### src/rtl/ecc_core_if.sv
// Operand/result bundle for ecc_core: the requester (master) drives the operation,
// the core (slave) returns the result, error count and status.
interface ecc_core_if #(
  parameter int DATA_WIDTH = 32
);
  logic                  start;
  logic [1:0]            ctrl;
  logic [1:0]            codeword_width;
  logic [DATA_WIDTH-1:0] data_in;
  logic [DATA_WIDTH-1:0] noise;
  logic [DATA_WIDTH-1:0] data_out;
  logic [1:0]            num_of_errors;
  logic                  operation_done;
  logic                  busy;

  modport master (
    output start, ctrl, codeword_width, data_in, noise,
    input  data_out, num_of_errors, operation_done, busy
  );

  modport slave (
    input  start, ctrl, codeword_width, data_in, noise,
    output data_out, num_of_errors, operation_done, busy
  );
endinterface

### src/rtl/ecc_core.sv
// Extended-Hamming encoder/decoder for 8/16/32-bit codewords, sequenced by a small FSM.
// Define ECC_FULL_CHANNEL_EN to add the encode -> noise -> decode operation (ctrl=2).
module ecc_core #(
  parameter int DATA_WIDTH = 32
) (
  input logic       PCLK,
  input logic       PRESETn,
  ecc_core_if.slave bus
);

  localparam logic [1:0] OP_ENCODE = 2'd0;
  localparam logic [1:0] OP_DECODE = 2'd1;

`ifdef ECC_FULL_CHANNEL_EN
  localparam logic [1:0] OP_FULL = 2'd2;
  typedef enum logic [2:0] {IDLE, ENC, CHAN, SYND, CORR, DONE} stateT;
  localparam stateT AFTER_ENC = CHAN;
`else
  typedef enum logic [2:0] {IDLE, ENC, SYND, CORR, DONE} stateT;
  localparam stateT AFTER_ENC = SYND;
`endif

  function automatic logic [31:0] dataMask(input logic [1:0] wSel);
    logic [31:0] m;
    case (wSel)
      2'd0:    m = 32'h0000_000F;
      2'd1:    m = 32'h0000_07FF;
      default: m = 32'h03FF_FFFF;
    endcase
    return m;
  endfunction

  // Data bit j sits at the j-th non-power-of-two Hamming position; parity slots stay empty.
  function automatic logic [31:0] placeData(input logic [31:0] d);
    logic [31:0] vec;
    int j;
    vec = '0;
    j = 0;
    for (int pos = 3; pos < 32; pos++) begin
      if ((pos & (pos - 1)) != 0) begin
        vec[pos[4:0]] = d[j[4:0]];
        j++;
      end
    end
    return vec;
  endfunction

  function automatic logic [31:0] gatherData(input logic [31:0] vec);
    logic [31:0] d;
    int j;
    d = '0;
    j = 0;
    for (int pos = 3; pos < 32; pos++) begin
      if ((pos & (pos - 1)) != 0) begin
        d[j[4:0]] = vec[pos[4:0]];
        j++;
      end
    end
    return d;
  endfunction

  function automatic logic [4:0] posSyndrome(input logic [31:0] vec);
    logic [4:0] s;
    s = '0;
    for (int pos = 1; pos < 32; pos++) begin
      if (vec[pos[4:0]]) s = s ^ pos[4:0];
    end
    return s;
  endfunction

  // Codeword = {overall parity, p_{P-2}..p_0, data}; the overall bit also covers the parity bits.
  function automatic logic [31:0] encodeWord(input logic [31:0] d, input logic [1:0] wSel);
    logic [31:0] dk;
    logic [4:0]  p;
    logic [31:0] cw;
    dk = d & dataMask(wSel);
    p  = posSyndrome(placeData(dk));
    case (wSel)
      2'd0:    cw = {24'd0, (^dk) ^ (^p[2:0]), p[2:0], dk[3:0]};
      2'd1:    cw = {16'd0, (^dk) ^ (^p[3:0]), p[3:0], dk[10:0]};
      default: cw = {(^dk) ^ (^p), p, dk[25:0]};
    endcase
    return cw;
  endfunction

  stateT                 state;
  logic [1:0]            capWidth;
  logic [DATA_WIDTH-1:0] capData;
  logic [DATA_WIDTH-1:0] cwReg;
  logic [4:0]            synReg;
  logic                  overallReg;
  logic [DATA_WIDTH-1:0] dataOut;
  logic [1:0]            numErrors;
  logic                  operationDone;
  logic                  busyReg;
  logic                  opLegal;
  logic                  encodeOnly;
  logic [31:0]           encWord;
  logic [31:0]           rxData;
  logic [4:0]            rxParity;
  logic                  rxOverall;
  logic [4:0]            rxSyndrome;
  logic [31:0]           corrData;

`ifdef ECC_FULL_CHANNEL_EN
  logic [1:0]            capCtrl;
  logic [DATA_WIDTH-1:0] capNoise;
  assign opLegal    = (bus.ctrl != 2'd3);
  assign encodeOnly = (capCtrl == OP_ENCODE);
`else
  logic unusedNoise;
  assign unusedNoise = ^bus.noise;
  assign opLegal     = (bus.ctrl == OP_ENCODE) || (bus.ctrl == OP_DECODE);
  assign encodeOnly  = 1'b1;
`endif

  // Split the working codeword into its fields and derive syndrome and corrected data.
  always_comb begin
    rxData    = '0;
    rxParity  = '0;
    rxOverall = 1'b0;
    encWord   = encodeWord(capData, capWidth);
    case (capWidth)
      2'd0: begin
        rxData    = {28'd0, cwReg[3:0]};
        rxParity  = {2'd0, cwReg[6:4]};
        rxOverall = ^cwReg[7:0];
      end
      2'd1: begin
        rxData    = {21'd0, cwReg[10:0]};
        rxParity  = {1'b0, cwReg[14:11]};
        rxOverall = ^cwReg[15:0];
      end
      default: begin
        rxData    = {6'd0, cwReg[25:0]};
        rxParity  = cwReg[30:26];
        rxOverall = ^cwReg;
      end
    endcase
    rxSyndrome = posSyndrome(placeData(rxData)) ^ rxParity;
    corrData   = rxData ^ (gatherData(32'd1 << synReg) & dataMask(capWidth));
  end

  // Sequencer: results and the done pulse are registered on the edge that enters DONE.
  always_ff @(posedge PCLK or negedge PRESETn) begin
    if (!PRESETn) begin
      state         <= IDLE;
      capWidth      <= '0;
      capData       <= '0;
      cwReg         <= '0;
      synReg        <= '0;
      overallReg    <= 1'b0;
      dataOut       <= '0;
      numErrors     <= '0;
      operationDone <= 1'b0;
      busyReg       <= 1'b0;
`ifdef ECC_FULL_CHANNEL_EN
      capCtrl       <= '0;
      capNoise      <= '0;
`endif
    end else begin
      case (state)
        IDLE: begin
          if (bus.start && opLegal) begin
            capWidth <= bus.codeword_width;
            capData  <= bus.data_in;
            cwReg    <= bus.data_in;
            busyReg  <= 1'b1;
`ifdef ECC_FULL_CHANNEL_EN
            capCtrl  <= bus.ctrl;
            capNoise <= bus.noise;
`endif
            state    <= (bus.ctrl == OP_DECODE) ? SYND : ENC;
          end
        end
        ENC: begin
          cwReg <= encWord;
          if (encodeOnly) begin
            dataOut       <= encWord;
            numErrors     <= 2'd0;
            operationDone <= 1'b1;
            state         <= DONE;
          end else begin
            state <= AFTER_ENC;
          end
        end
`ifdef ECC_FULL_CHANNEL_EN
        CHAN: begin
          cwReg <= cwReg ^ capNoise;
          state <= SYND;
        end
`endif
        SYND: begin
          synReg     <= rxSyndrome;
          overallReg <= rxOverall;
          state      <= CORR;
        end
        CORR: begin
          if (overallReg) begin
            dataOut   <= corrData;
            numErrors <= 2'd1;
          end else if (synReg != 5'd0) begin
            dataOut   <= rxData;
            numErrors <= 2'd2;
          end else begin
            dataOut   <= rxData;
            numErrors <= 2'd0;
          end
          operationDone <= 1'b1;
          state         <= DONE;
        end
        DONE: begin
          operationDone <= 1'b0;
          busyReg       <= 1'b0;
          state         <= IDLE;
        end
        default: state <= IDLE;
      endcase
    end
  end

  assign bus.data_out       = dataOut;
  assign bus.num_of_errors  = numErrors;
  assign bus.operation_done = operationDone;
  assign bus.busy           = busyReg;

endmodule

### src/flat_wrapper.sv
// flat-port wrapper written by rule: the top's interface ports become plain ports
module ecc_core_flat 
#(
  parameter int DATA_WIDTH = 32
)
  (PCLK, PRESETn, bus_start, bus_ctrl, bus_codeword_width, bus_data_in, bus_noise, bus_data_out, bus_num_of_errors, bus_operation_done, bus_busy);
  ecc_core_if #(.DATA_WIDTH(DATA_WIDTH)) bus_i ();
  input logic PCLK;
  input logic PRESETn;
  input wire logic [$bits(bus_i.start)-1:0] bus_start;
  input wire logic [$bits(bus_i.ctrl)-1:0] bus_ctrl;
  input wire logic [$bits(bus_i.codeword_width)-1:0] bus_codeword_width;
  input wire logic [$bits(bus_i.data_in)-1:0] bus_data_in;
  input wire logic [$bits(bus_i.noise)-1:0] bus_noise;
  output wire logic [$bits(bus_i.data_out)-1:0] bus_data_out;
  output wire logic [$bits(bus_i.num_of_errors)-1:0] bus_num_of_errors;
  output wire logic [$bits(bus_i.operation_done)-1:0] bus_operation_done;
  output wire logic [$bits(bus_i.busy)-1:0] bus_busy;
  assign bus_i.start = bus_start;
  assign bus_i.ctrl = bus_ctrl;
  assign bus_i.codeword_width = bus_codeword_width;
  assign bus_i.data_in = bus_data_in;
  assign bus_i.noise = bus_noise;
  assign bus_data_out = bus_i.data_out;
  assign bus_num_of_errors = bus_i.num_of_errors;
  assign bus_operation_done = bus_i.operation_done;
  assign bus_busy = bus_i.busy;
  ecc_core #(.DATA_WIDTH(DATA_WIDTH)) u_core (.PCLK(PCLK), .PRESETn(PRESETn), .bus(bus_i));
endmodule
### config.mk
export PLATFORM = ihp-sg13g2
export DESIGN_NAME = ecc_core_flat
export DESIGN_NICKNAME = d
export VERILOG_FILES = /design/src/rtl/ecc_core_if.sv /design/src/rtl/ecc_core.sv /design/src/flat_wrapper.sv
export SDC_FILE = /design/constraint.sdc
export NUM_CORES = 1
export LEC_CHECK = 0
export ABC_AREA = 1
export BUFFER_PORTS_ARGS = -buffer_cell sg13g2_buf_2
export CORE_MARGIN = 18
export CORE_UTILIZATION = 59
export DETAILED_ROUTE_END_ITERATION = 12
export GPL_ROUTABILITY_DRIVEN = 0
export MAX_ROUTING_LAYER = Metal4
export PLACE_DENSITY_LB_ADDON = 0.3
export SYNTH_ARGS = -nofsm -noshare
export SYNTH_HDL_FRONTEND = slang
export SYNTH_SLANG_ARGS = --single-unit
### constraint.sdc
create_clock -name PCLK -period 2.1 [get_ports PCLK]
set_input_delay 0.105 -clock PCLK [delete_from_list [all_inputs] [get_ports PCLK]]
set_output_delay 0.105 -clock PCLK [all_outputs]
set_load 0.02 [all_outputs]
# == Word level (Yosys, flattened, before mapping) ==
# Index checks and enable logic that the tools add are counted.
# word_totals
output_inout_bits,36
register_bits,111
wordCells,166
input_bits,71
# classes
bitwise_logic,57
n_reduce_logical,21
muxes,70
n_eq_ne,7
shifts,1
# ops
cell,count
one-hot mux 32 bit (2 select lines),3
2-to-1 mux 5 bit,30
one-hot mux 26 bit (2 select lines),2
2-to-1 mux 32 bit,2
parity 32 bit,2
inverter 3 bit,20
2-to-1 mux 4 bit,14
inverter 4 bit,10
bitwise AND 32 x 26 -> 32 bit,1
<< shifter 1 x 5 -> 32 bit (first input constant),1
XOR 26 x 32 -> 32 bit,1
bitwise AND 26 bit,1
inverter 2 bit,12
2-to-1 mux 3 bit,7
parity 16 bit,1
inverter 1 -> 2 bit,6
2-to-1 mux 2 bit,5
inverter 5 bit,2
one-hot mux 5 bit (2 select lines),1
one-hot mux 3 bit (3 select lines),1
nonzero test 2 bit,4
parity 8 bit,1
equality test 3 x 2 -> 1 bit (second input constant),2
one-hot mux 1 bit (2 select lines),3
18 further kinds,24

# == Longest topological paths before layout ==
# Gate-level depths: netlist of run 1.
# logic_depth
ltp_word,58
mapped_depth,22
depth_no_buf,20

# == Least setup slack after synthesis of run 1 ==
# Ideal clock, no wire load.
# synth_path
path_kind,reg-to-reg
start,reg u_core.capWidth[1]
end,reg u_core.cwReg[31]
path_stages_with_launch,19
t_arrival_ps,1601
t_required_ps,1978
path_buffers,3
path_slack_ps,377
cell_sequence,dfrbpq_1 buf_16 buf_16 buf_8 nand2_2 inv_1 nand2_1 o21ai_1 xor2_1 xor2_1 nand2_1 nand2_2 xor2_1 nand3_1 nand3_1 nand3b_1 nand2_1 nand2_2 a21oi_2
# synth_between
elab_chain_cells,43
# synth_lines
item,line,text
start: declaration,ecc_core.sv:87,logic [1:0] capWidth;
start signal: assignment,ecc_core.sv:165,capWidth <= bus.codeword_width;
equality test 2 x 1 -> 1 bit / zero test 2 bit (equally long branches),"ecc_core.sv:25, ecc_core.sv:78",
one-hot mux 26 bit (2 select lines),ecc_core.sv:25,case (wSel)
bitwise AND 32 x 26 -> 32 bit,ecc_core.sv:76,dk = d & dataMask(wSel);
2-to-1 mux 4 bit,ecc_core.sv:66,if (vec[pos[4:0]]) s = s ^ pos[4:0];
inverter 2 bit (no source line),--,
2-to-1 mux 4 bit,ecc_core.sv:66,
inverter 3 bit (no source line),--,
2-to-1 mux 4 bit,ecc_core.sv:66,
(+27 left out),--,
inverter 4 bit (no source line),--,
2-to-1 mux 5 bit,ecc_core.sv:66,
inverter 5 bit (no source line),--,
2-to-1 mux 5 bit,ecc_core.sv:66,
parity 5 bit,ecc_core.sv:81,"default: cw = {(^dk) ^ (^p), p, dk[25:0]};"
XOR 1 bit,ecc_core.sv:81,
one-hot mux 32 bit (2 select lines) (*),ecc_core.sv:78,case (wSel)
one-hot mux 32 bit (2 select lines) (*),ecc_core.sv:162,case (state)
end signal: assignment,ecc_core.sv:167,cwReg <= bus.data_in;
end signal: assignment,ecc_core.sv:177,cwReg <= encWord;
end: declaration,ecc_core.sv:89,logic [DATA_WIDTH-1:0] cwReg;
# Every way passes the cells marked *; elsewhere a longest branch is shown, timed or not.
# A chain may end at the register's enable or synchronous reset.

# == Final worst setup path of run 1 ==
# layout_path
start,reg u_core.capWidth[1]
end,reg u_core.cwReg[15]
# layout_between
elab_chain_cells,43
# layout_lines
item,line,text
equality test 2 x 1 -> 1 bit / zero test 2 bit (equally long branches),"ecc_core.sv:25, ecc_core.sv:78",
one-hot mux 26 bit (2 select lines),ecc_core.sv:25,
bitwise AND 32 x 26 -> 32 bit,ecc_core.sv:76,
2-to-1 mux 4 bit,ecc_core.sv:66,
inverter 2 bit (no source line),--,
2-to-1 mux 4 bit,ecc_core.sv:66,
inverter 3 bit (no source line),--,
2-to-1 mux 4 bit,ecc_core.sv:66,
(+27 left out),--,
inverter 4 bit (no source line),--,
2-to-1 mux 5 bit,ecc_core.sv:66,
inverter 5 bit (no source line),--,
2-to-1 mux 5 bit,ecc_core.sv:66,
parity 4 bit,ecc_core.sv:80,"2'd1: cw = {16'd0, (^dk) ^ (^p[3:0]), p[3:0], dk[10:0]};"
XOR 1 bit,ecc_core.sv:80,
one-hot mux 32 bit (2 select lines) (*),ecc_core.sv:78,
one-hot mux 32 bit (2 select lines) (*),ecc_core.sv:162,
# Marked as above.

==> results of run 1 <==
[kinds of logic after synthesis]
family / count (synthesis)
compound gates: 169
buf+inv: 148
mux: 12
flops: 105
simple gates: 344
xor+xnor: 122
[per-stage QoR]
stage	instance area (sq um)	hold slack (ns)	std cells
2_1_floorplan	12540	0.2020	900
3_3_place_gp	13330	0.2784	1004
3_5_place_dp	13330	0.2832	1004
4_1_cts	14180	0.0003670	1032
5_1_grt	14330	0.004441	1044
6_report	14330	0.01269	1044
[flip-flops by register name (all words and copies together) (netlist names)]
register	count
u_core.bus.busy	1
u_core.bus.data_out	32
u_core.bus.num_of_errors	2
u_core.bus.operation_done	1
u_core.capData	26
u_core.capWidth	2
u_core.cwReg	32
u_core.overallReg	1
u_core.state	3
u_core.synReg	5
[what timing repair did]
action / in CTS / in global routing
hold endpoints to repair: 4 / 0
setup buffers: 0 / 12
hold buffers: 4 / 0
endpoints found under the setup margin: 0 / 6
gates resized for setup: 0 / 15
[worst max-delay path, cell delays in order, from the launching register on]
cell and delay [ns]:
dfrbpq_2 0.22, buf_8 0.10, buf_4 0.10, nand2_2 0.07
o21ai_1 0.12, xor2_1 0.21, xnor2_1 0.14, nand2_1 0.08
nand2_2 0.07, xnor2_1 0.14, nand3_1 0.17, nand3_1 0.09
nand3_1 0.12, buf_1 0.10, nand3_1 0.04, nand2b_2 0.05
nand2_2 0.03
[how the worst min path moves through the flow]
stage	startpoint	to	slack [ns]	depth (start not counted)
after floorplan	PRESETn	u_core.bus.busy	0.20	0
after global placement	u_core.bus.num_of_errors[0]	u_core.bus.num_of_errors[0]	0.28	2
after detailed placement	u_core.bus.num_of_errors[0]	u_core.bus.num_of_errors[0]	0.28	2
after CTS	bus_data_in[25]	u_core.capData[25]	0.0004	3
after global routing	bus_data_in[8]	u_core.capData[8]	0.004	3
final	bus_data_in[25]	u_core.capData[25]	0.01	3
[layout by cell type, fill, tap and decap left out, types with 2 or more instances in the layout]
cell / count
buf_2: 85
nor2_2: 5
dfrbpq_1: 104
a22oi_1: 19
a221oi_1: 2
mux2_1: 12
a21oi_1: 49
nand3_1: 60
buf_8: 2
nand3b_1: 12
xnor2_1: 97
xor2_1: 25
nand2_1: 173
buf_1: 74
inv_2: 2
a21o_1: 4
buf_16: 16
o21ai_1: 94
nand2_2: 18
nor2_1: 49
nor3_1: 14
nor2b_1: 6
dlygate4sd3_1: 4
inv_1: 106
nand2b_1: 3
buf_4: 2
[cell usage after synthesis]
| cell type | count |
|---|---|
| dfrbpq_1 | 105 |
| buf_4 | 3 |
| buf_8 | 1 |
| nor3_1 | 14 |
| nor2_1 | 51 |
| o21ai_1 | 94 |
| and3_1 | 1 |
| nand3b_1 | 12 |
| nor2b_1 | 6 |
| nand2_2 | 14 |
| xor2_1 | 25 |
| xnor2_1 | 97 |
| inv_4 | 1 |
| inv_1 | 101 |
| nor4_1 | 1 |
| nand2_1 | 177 |
| a221oi_1 | 2 |
| nand2b_1 | 3 |
| a22oi_1 | 19 |
| buf_1 | 38 |
| mux2_1 | 12 |
| buf_16 | 2 |
| nand3_1 | 60 |
| a21oi_1 | 49 |
| a21oi_2 | 1 |
| a21o_1 | 4 |
| nor2_2 | 3 |
| nand2b_2 | 1 |
| nor2b_2 | 1 |
| buf_2 | 2 |
[routing by layer]
| metal | up-vias | part of all wire |
|---|---|---|
| Metal1 | 3272 | - |
| Metal2 | 2796 | 0.51 |
| Metal3 | 224 | 0.44 |
| Metal4 | 0 | 0.044 |
| Metal5 | - | 0 |
[final cells by class]
class	count	share of cell area
multi-input combinational	647	0.4470
timing repair buffer	166	0.09953
clock inverter	7	0.002659
clock buffer	17	0.05230
sequential	105	0.3591
inverter	102	0.03938
==> impl_metrics.ini, run 1 <==
[final_layout]
final_core_util = 0.6859
area_growth_pct = 14.27
multi_input_area_sq_um = 6405
nets = 1110
nFillCells = 1008
seqCellArea_sq_um = 5146
antenna_cells = 0
drive_gt1_frac = 0.1293

[placement]
io_buffer_count = 74
pre_cts_slack_ns = 0.07346
hpwl_mm = 21.51

[global_route]
grt.busiest_layer = Metal2
antenna_found_initial = 0
grt_util_metal3 = 0.1698
use_metal2 = 0.2745
grt.metal4_usage = 0.0005450
grt_max_degree = 17
grt_remaining_overflow = 0
grt_usage = 0.1503
grt_pass1_vias = 6082
grt_pass1_wl_mm = 40.90

[routing]
routedWlPerCell_um = 25.37
routed-wl-metal3_mm = 11.69
viasPerCell = 6.027
first_pass_iters = 5
first_iter_violations = 461
drcViolationCount = 0
vias = 6292
postRouteAntennaNets = 0
totalWireLength_mm = 26.49
detail_route.wirelength.metal2_mm = 13.62
wl_metal4_mm = 1.176

[logic_synthesis]
synth_nets = 971
synth_comb_area_leader = simple AND/OR/NAND/NOR gates
ys_seq_area_frac = 0.4102
yosys-top-cells-area = dfrbpq_1, xnor2_1, nand2_1, o21ai_1, inv_1
yosys-mux-area-fraction = 0.01736
ys_warn_count = 1
synth_area_leader_cell = dfrbpq_1
synth.distinct_cells = 30
synth.top_cell.area_share = 0.4102
syn_area_per_cell_sq_um = 13.93
ys_ff_latch = 105
synth_xor_area_frac = 0.1412
synth_simple_gate_area_frac = 0.2230
syn_inst = 900
synth_compound_area_frac = 0.1274
synth_area_sq_um = 12540

[clock_tree]
cts_tree = done
root_buffer = buf_8
clock_latency_ns = 0.30
clockBufferDepth = 2
clock-sinks = 105
numCtsBuffers = 17
path_clk_slew_ns = 0.03
htreeDepth = 4

[sta]
slew_headroom = 0.7782
fanout_violations = 1
fin_worst_skew_ns = 0.007456
fin_crit_ns = 1.954
final.period_utilization = 0.9304
drv_slew = 0
finalSetupViolCount = 0
worstMarginPinSlew_ns = 0.5561
finalHoldViolCount = 0
final.setup.worst_slack_ns = 0.1463
fin_setup_tns_ns = 0
fmax_ghz = 0.5118

[floorplan]
fp.dieH_um = 181.8
ioPinCount = 107
tap_cells = 0
initial_core_util = 0.6002
die_x_um = 181.8
core-area_sq_um = 20890
die_area_sq_um = 33050
rows = 38

[setup_path]
rr_startpoint = u_core.capWidth[1]
required_ns = 2.28
r2r_slack_ns = 0.15
ff2ff_path_depth = 16
path_max_fanout = 8
startpoint = u_core.capWidth[1]
reg2reg_to = u_core.cwReg[15]
end_kind = register
cp-endpoint = u_core.cwReg[15]
critPathKind = register to register
worstSetupStartpointType = register
crit_arrival_ns = 2.13

[status]
status = finished with violations
violations = fanout limit

[job]
drv_cap = 0

[worst_hold_path]
hold_class = primary input to register
Power of run 1 is left out: the tool's default activity adds up to more than one toggle a clock period on the data nets, which glitch-free logic cannot reach.
==> inputs of run 2 (changes only) <==
--- a/config.mk
+++ b/config.mk
@@ -13,6 +13,7 @@
 export GPL_ROUTABILITY_DRIVEN = 0
 export MAX_ROUTING_LAYER = Metal4
 export PLACE_DENSITY_LB_ADDON = 0.3
+export SETUP_SLACK_MARGIN = 0.2
 export SYNTH_ARGS = -nofsm -noshare
 export SYNTH_HDL_FRONTEND = slang
 export SYNTH_SLANG_ARGS = --single-unit
==> run 2 against run 1 <==
Cell count up 1.7%. Sequential cell count unchanged. Highest routed layer unchanged. Routed wire length up 2.9%. Sequential share of layout area down 0.66 points. Critical endpoint unchanged. Hold slack better by 0.0044 ns. Fmax down 2.0%. The run still ends with fanout limit unresolved. Largest cell class unchanged. Via count up 1.9%. Utilization up 1.3 points. Global-route usage up 0.12 points.
==> impl_metrics.ini, run 2 (synthesis results as in run 1) <==
[clock_tree]
clockBufferDepth = 2
clock_latency_ns = 0.30
numCtsBuffers = 17
cts_tree = done
path_clk_slew_ns = 0.03
htreeDepth = 4
root_buffer = buf_8
clock-sinks = 105

[sta]
drv_slew = 0
final.period_utilization = 0.9492
fmax_ghz = 0.5017
finalSetupViolCount = 0
fin_crit_ns = 1.993
worst_hold_slack_ns = 0.01713
fin_worst_skew_ns = 0.008261
slew_headroom = 0.8041
worstMarginPinSlew_ns = 0.4912
finalHoldViolCount = 0
fanout_violations = 1
final.setup.worst_slack_ns = 0.1067
grt_setup_unrepaired = true

[setup_path]
ff2ff_path_depth = 16
rr_startpoint = u_core.capWidth[1]
path_max_fanout = 8
cp-endpoint = u_core.cwReg[15]
critPathKind = register to register
r2r_slack_ns = 0.11
worstSetupStartpointType = register
required_ns = 2.28
startpoint = u_core.capWidth[1]
reg2reg_to = u_core.cwReg[15]
crit_arrival_ns = 2.17
end_kind = register

[global_route]
grt_remaining_overflow = 0
grt_pass1_wl_mm = 41.31
grt_pass1_vias = 6142
grt_usage = 0.1515
antenna_found_initial = 0
grt_max_degree = 17

[final_layout]
nets = 1128
final_core_util = 0.6987
antenna_cells = 0
final_cell_mix = nand2_1, inv_1, dfrbpq_1
area_growth_pct = 16.41
final_common_cell = nand2_1
stdcell_count = 1062
drive_gt1_frac = 0.1563
nFillCells = 976

[status]
violations = fanout limit
status = finished with violations

[placement]
pre_cts_slack_ns = 0.07346
dp_cells = 1004
hpwl_mm = 21.51
io_buffer_count = 74

[routing]
routedWlPerCell_um = 25.67
drcViolationCount = 0
first_iter_violations = 484
first_pass_iters = 4
viasPerCell = 6.037
postRouteAntennaNets = 0
totalWireLength_mm = 27.26
vias = 6411

[worst_hold_path]
hold_class = primary input to register

[floorplan]
die_area_sq_um = 33050
initial_core_util = 0.6002
fp.dieH_um = 181.8
tap_cells = 0
die_x_um = 181.8
core-area_sq_um = 20890
ioPinCount = 107
rows = 38

[job]
drv_cap = 0
==> run 2: worst max-delay path: stages, from the launching register on <==
cell      delay [ns]
dfrbpq_2        0.23
buf_8           0.10
buf_8           0.08
nand2_2         0.07
o21ai_1         0.14
xor2_1          0.21
xor2_1          0.14
nand2_1         0.07
nand2_2         0.07
xnor2_1         0.14
nand3_1         0.16
nand3_1         0.10
nand3_1         0.14
buf_1           0.10
nand3_1         0.05
nand2b_2        0.05
nand2_2         0.03
==> run 2: worst min path at each step <==
| stage | startpoint | end | slack [ns] | cells after the start |
|---|---|---|---|---|
| floorplan | PRESETn | u_core.bus.busy | 0.20 | 0 |
| global placement | u_core.bus.num_of_errors[0] | u_core.bus.num_of_errors[0] | 0.28 | 2 |
| detailed placement | u_core.bus.num_of_errors[0] | u_core.bus.num_of_errors[0] | 0.28 | 2 |
| CTS | bus_data_in[25] | u_core.capData[25] | 0.0004 | 3 |
| global route | bus_data_in[8] | u_core.capData[8] | 0.005 | 3 |
| finish | bus_data_in[25] | u_core.capData[25] | 0.02 | 3 |
==> run 2: final cells by class <==
class | count | area (sq um) | area share
flip-flops and latches | 105 | 5146 | 0.3525
clock buffers | 17 | 749.3 | 0.05134
multi-input cells | 647 | 6516 | 0.4464
clock inverters | 7 | 38.10 | 0.002610
repair buffers | 184 | 1580 | 0.1083
inverters | 102 | 567.9 | 0.03891
==> run 2: repair_timing <==
action                     CTS  global route
setup endpoints to repair    6            25
pin swaps                   14            33
gates resized for setup      7            39
hold buffers                 4             0
hold endpoints to repair     4             0
setup buffers               11            19
==> run 2: stage by stage <==
step / area, sq um / TNS (ns)
finish: 14600 / 0
floorplan: 12540 / 0
detailed placement: 13330 / 0
CTS: 14290 / 0
global route: 14600 / -0.05853
global placement: 13330 / 0
==> run 2: layer usage <==
layer	routed length (um)	GRT usage
Metal2	13860	0.2774
Metal4	1565	0.0005450
Metal3	11830	0.1708
Metal5	0	-
Power of run 2 is left out for the same reason.
==> inputs of run 3 (changes only) <==
--- a/config.mk
+++ b/config.mk
@@ -7,13 +7,15 @@
 export LEC_CHECK = 0
 export ABC_AREA = 1
 export BUFFER_PORTS_ARGS = -buffer_cell sg13g2_buf_2
+export CELL_PAD_IN_SITES_DETAIL_PLACEMENT = 1
+export CELL_PAD_IN_SITES_GLOBAL_PLACEMENT = 1
 export CORE_MARGIN = 18
-export CORE_UTILIZATION = 59
+export CORE_UTILIZATION = 45
 export DETAILED_ROUTE_END_ITERATION = 12
 export GPL_ROUTABILITY_DRIVEN = 0
 export MAX_ROUTING_LAYER = Metal4
 export PLACE_DENSITY_LB_ADDON = 0.3
-export SETUP_SLACK_MARGIN = 0.2
+export SETUP_SLACK_MARGIN = 0.4
 export SYNTH_ARGS = -nofsm -noshare
 export SYNTH_HDL_FRONTEND = slang
 export SYNTH_SLANG_ARGS = --single-unit
==> run 3 against run 2 <==
The flow still finishes with violations (fanout limit). Fmax down 4.9%. Critical path type unchanged. Sequential share of layout area shrank 1.8 points. Die area increased by 25%. First-iteration DRC count decreased by 3.5%. Via count up 6.5%. Utilization down 13 points. Non-clock buffer count grew 59. Register-to-register slack worse by 0.10 ns. Critical path depth up 3. Design area up 5.5%. Clock skew is essentially flat.
==> impl_metrics.ini, run 3 (synthesis results as in run 1) <==
[final_layout]
final_cell_mix = nand2_1, buf_1, buf_2
final_core_util = 0.5688
area_growth_pct = 22.80
drive_gt1_frac = 0.1851
final_common_cell = nand2_1
nets = 1187
antenna_cells = 0

[sta]
final.period_utilization = 0.9977
grt_setup_unrepaired = true
fin_worst_skew_ns = 0.008243
fmax_ghz = 0.4773
worst_hold_slack_ns = 0.01114
slew_headroom = 0.7858
fin_crit_ns = 2.095
finalSetupViolCount = 0
worstMarginPinSlew_ns = 0.5371
fanout_violations = 1
drv_slew = 0
finalHoldViolCount = 0
fin_setup_tns_ns = 0

[routing]
first_iter_violations = 467
totalWireLength_mm = 33.62
postRouteAntennaNets = 0
vias = 6829
routedWlPerCell_um = 29.78
viasPerCell = 6.049
drcViolationCount = 0
first_pass_iters = 5

[setup_path]
r2r_slack_ns = 0.005
reg2reg_to = u_core.bus.data_out[31]
required_ns = 2.27
end_kind = register
startpoint = u_core.capWidth[1]
path_common_cell = nand3_1
slowest_stage = dfrbpq_2
rr_startpoint = u_core.capWidth[1]
worstSetupStartpointType = register
crit_family = simple AND/OR/NAND/NOR gates
crit_arrival_ns = 2.26
path_max_fanout = 8
ff2ff_path_depth = 19
critPathMaxStageDelay_ns = 0.27
crit_path_cell_trace = buf_8, buf_8, nand3_1, o21ai_1, buf_2, xor2_1, nand2_1, nand2_1, xnor2_1, nand2_2, nand3_1, buf_2, nand3_1, buf_1, nand3_1, nand3_1, nand2_1, nand2_2, o21ai_1
critPathKind = register to register
crit_buf_inv = 5

[clock_tree]
clockBufferDepth = 2
path_clk_slew_ns = 0.03
root_buffer = buf_8
cts_tree = done
clock_latency_ns = 0.31
numCtsBuffers = 17
htreeDepth = 4
clock-sinks = 105

[global_route]
grt_pass1_vias = 6918
grt_usage = 0.1475
grt_max_degree = 17
grt_remaining_overflow = 0
grt_pass1_wl_mm = 49.27
antenna_found_initial = 0

[worst_hold_path]
hold_end = u_core.capData[3]
holdCritStartpoint = bus_data_in[3]
hold_class = primary input to register
hold_depth = 3

[floorplan]
ioPinCount = 107
tap_cells = 0
die_area_sq_um = 41180
initial_core_util = 0.4632
fp.dieH_um = 202.9
die_x_um = 202.9
core-area_sq_um = 27070
rows = 43

[job]
drv_cap = 0

[placement]
io_buffer_count = 74
hpwl_mm = 25.07

[status]
status = finished with violations
violations = fanout limit
==> run 3: changes by cell type in the layout (fill, tap and decap cells not counted), sizes merged <==
cell         change
buf             +55
dlygate4sd3     +12
==> run 3: final cells by class <==
cell class,instances,area (sq um)
flip-flops and latches,105,5146
clock buffers,25,807.4
repair buffers,243,2281
clock inverters,7,38.10
inverters,102,587.9
fillers,1908,11670
multi-input cells,647,6539
==> run 3: through the flow <==
stage	instance area, sq um	worst slack (ns)	cells
floorplan	12540	0.4180	900
global placement	13400	0.1992	1012
detailed placement	13400	0.08904	1012
CTS	15020	0.1457	1105
global route	15400	-0.1419	1129
finish	15400	0.004786	1129
==> run 3: worst max path at each step <==
stage                              endpoint  cells past startpoint
floorplan                  u_core.cwReg[31]                     18
global placement    u_core.bus.data_out[15]                     15
detailed placement  u_core.bus.data_out[31]                     16
CTS                 u_core.bus.data_out[31]                     16
global route        u_core.bus.data_out[31]                     19
finish              u_core.bus.data_out[31]                     19
==> run 3: tightest hold or removal path, stage by stage <==
cell and delay [ns]:
buf_2 0.06, inv_1 0.05, o21ai_1 0.06
==> run 3: what timing repair did <==
| item | in CTS | in global routing |
|---|---|---|
| endpoints found under the setup margin | 26 | 38 |
| pin swaps | 31 | 36 |
| resized for setup | 38 | 51 |
| hold buffers | 16 | 0 |
| setup buffers | 45 | 24 |
| endpoints found under the hold margin | 16 | 0 |
==> run 3: routing by layer <==
metal,vias to the layer above,global-route usage,wire (um)
Metal4,0,0.005271,1461
Metal1,3434,-,-
Metal3,187,0.1641,14390
Metal5,-,-,0
Metal2,3208,0.2682,17770
Power of run 3 is left out for the same reason.
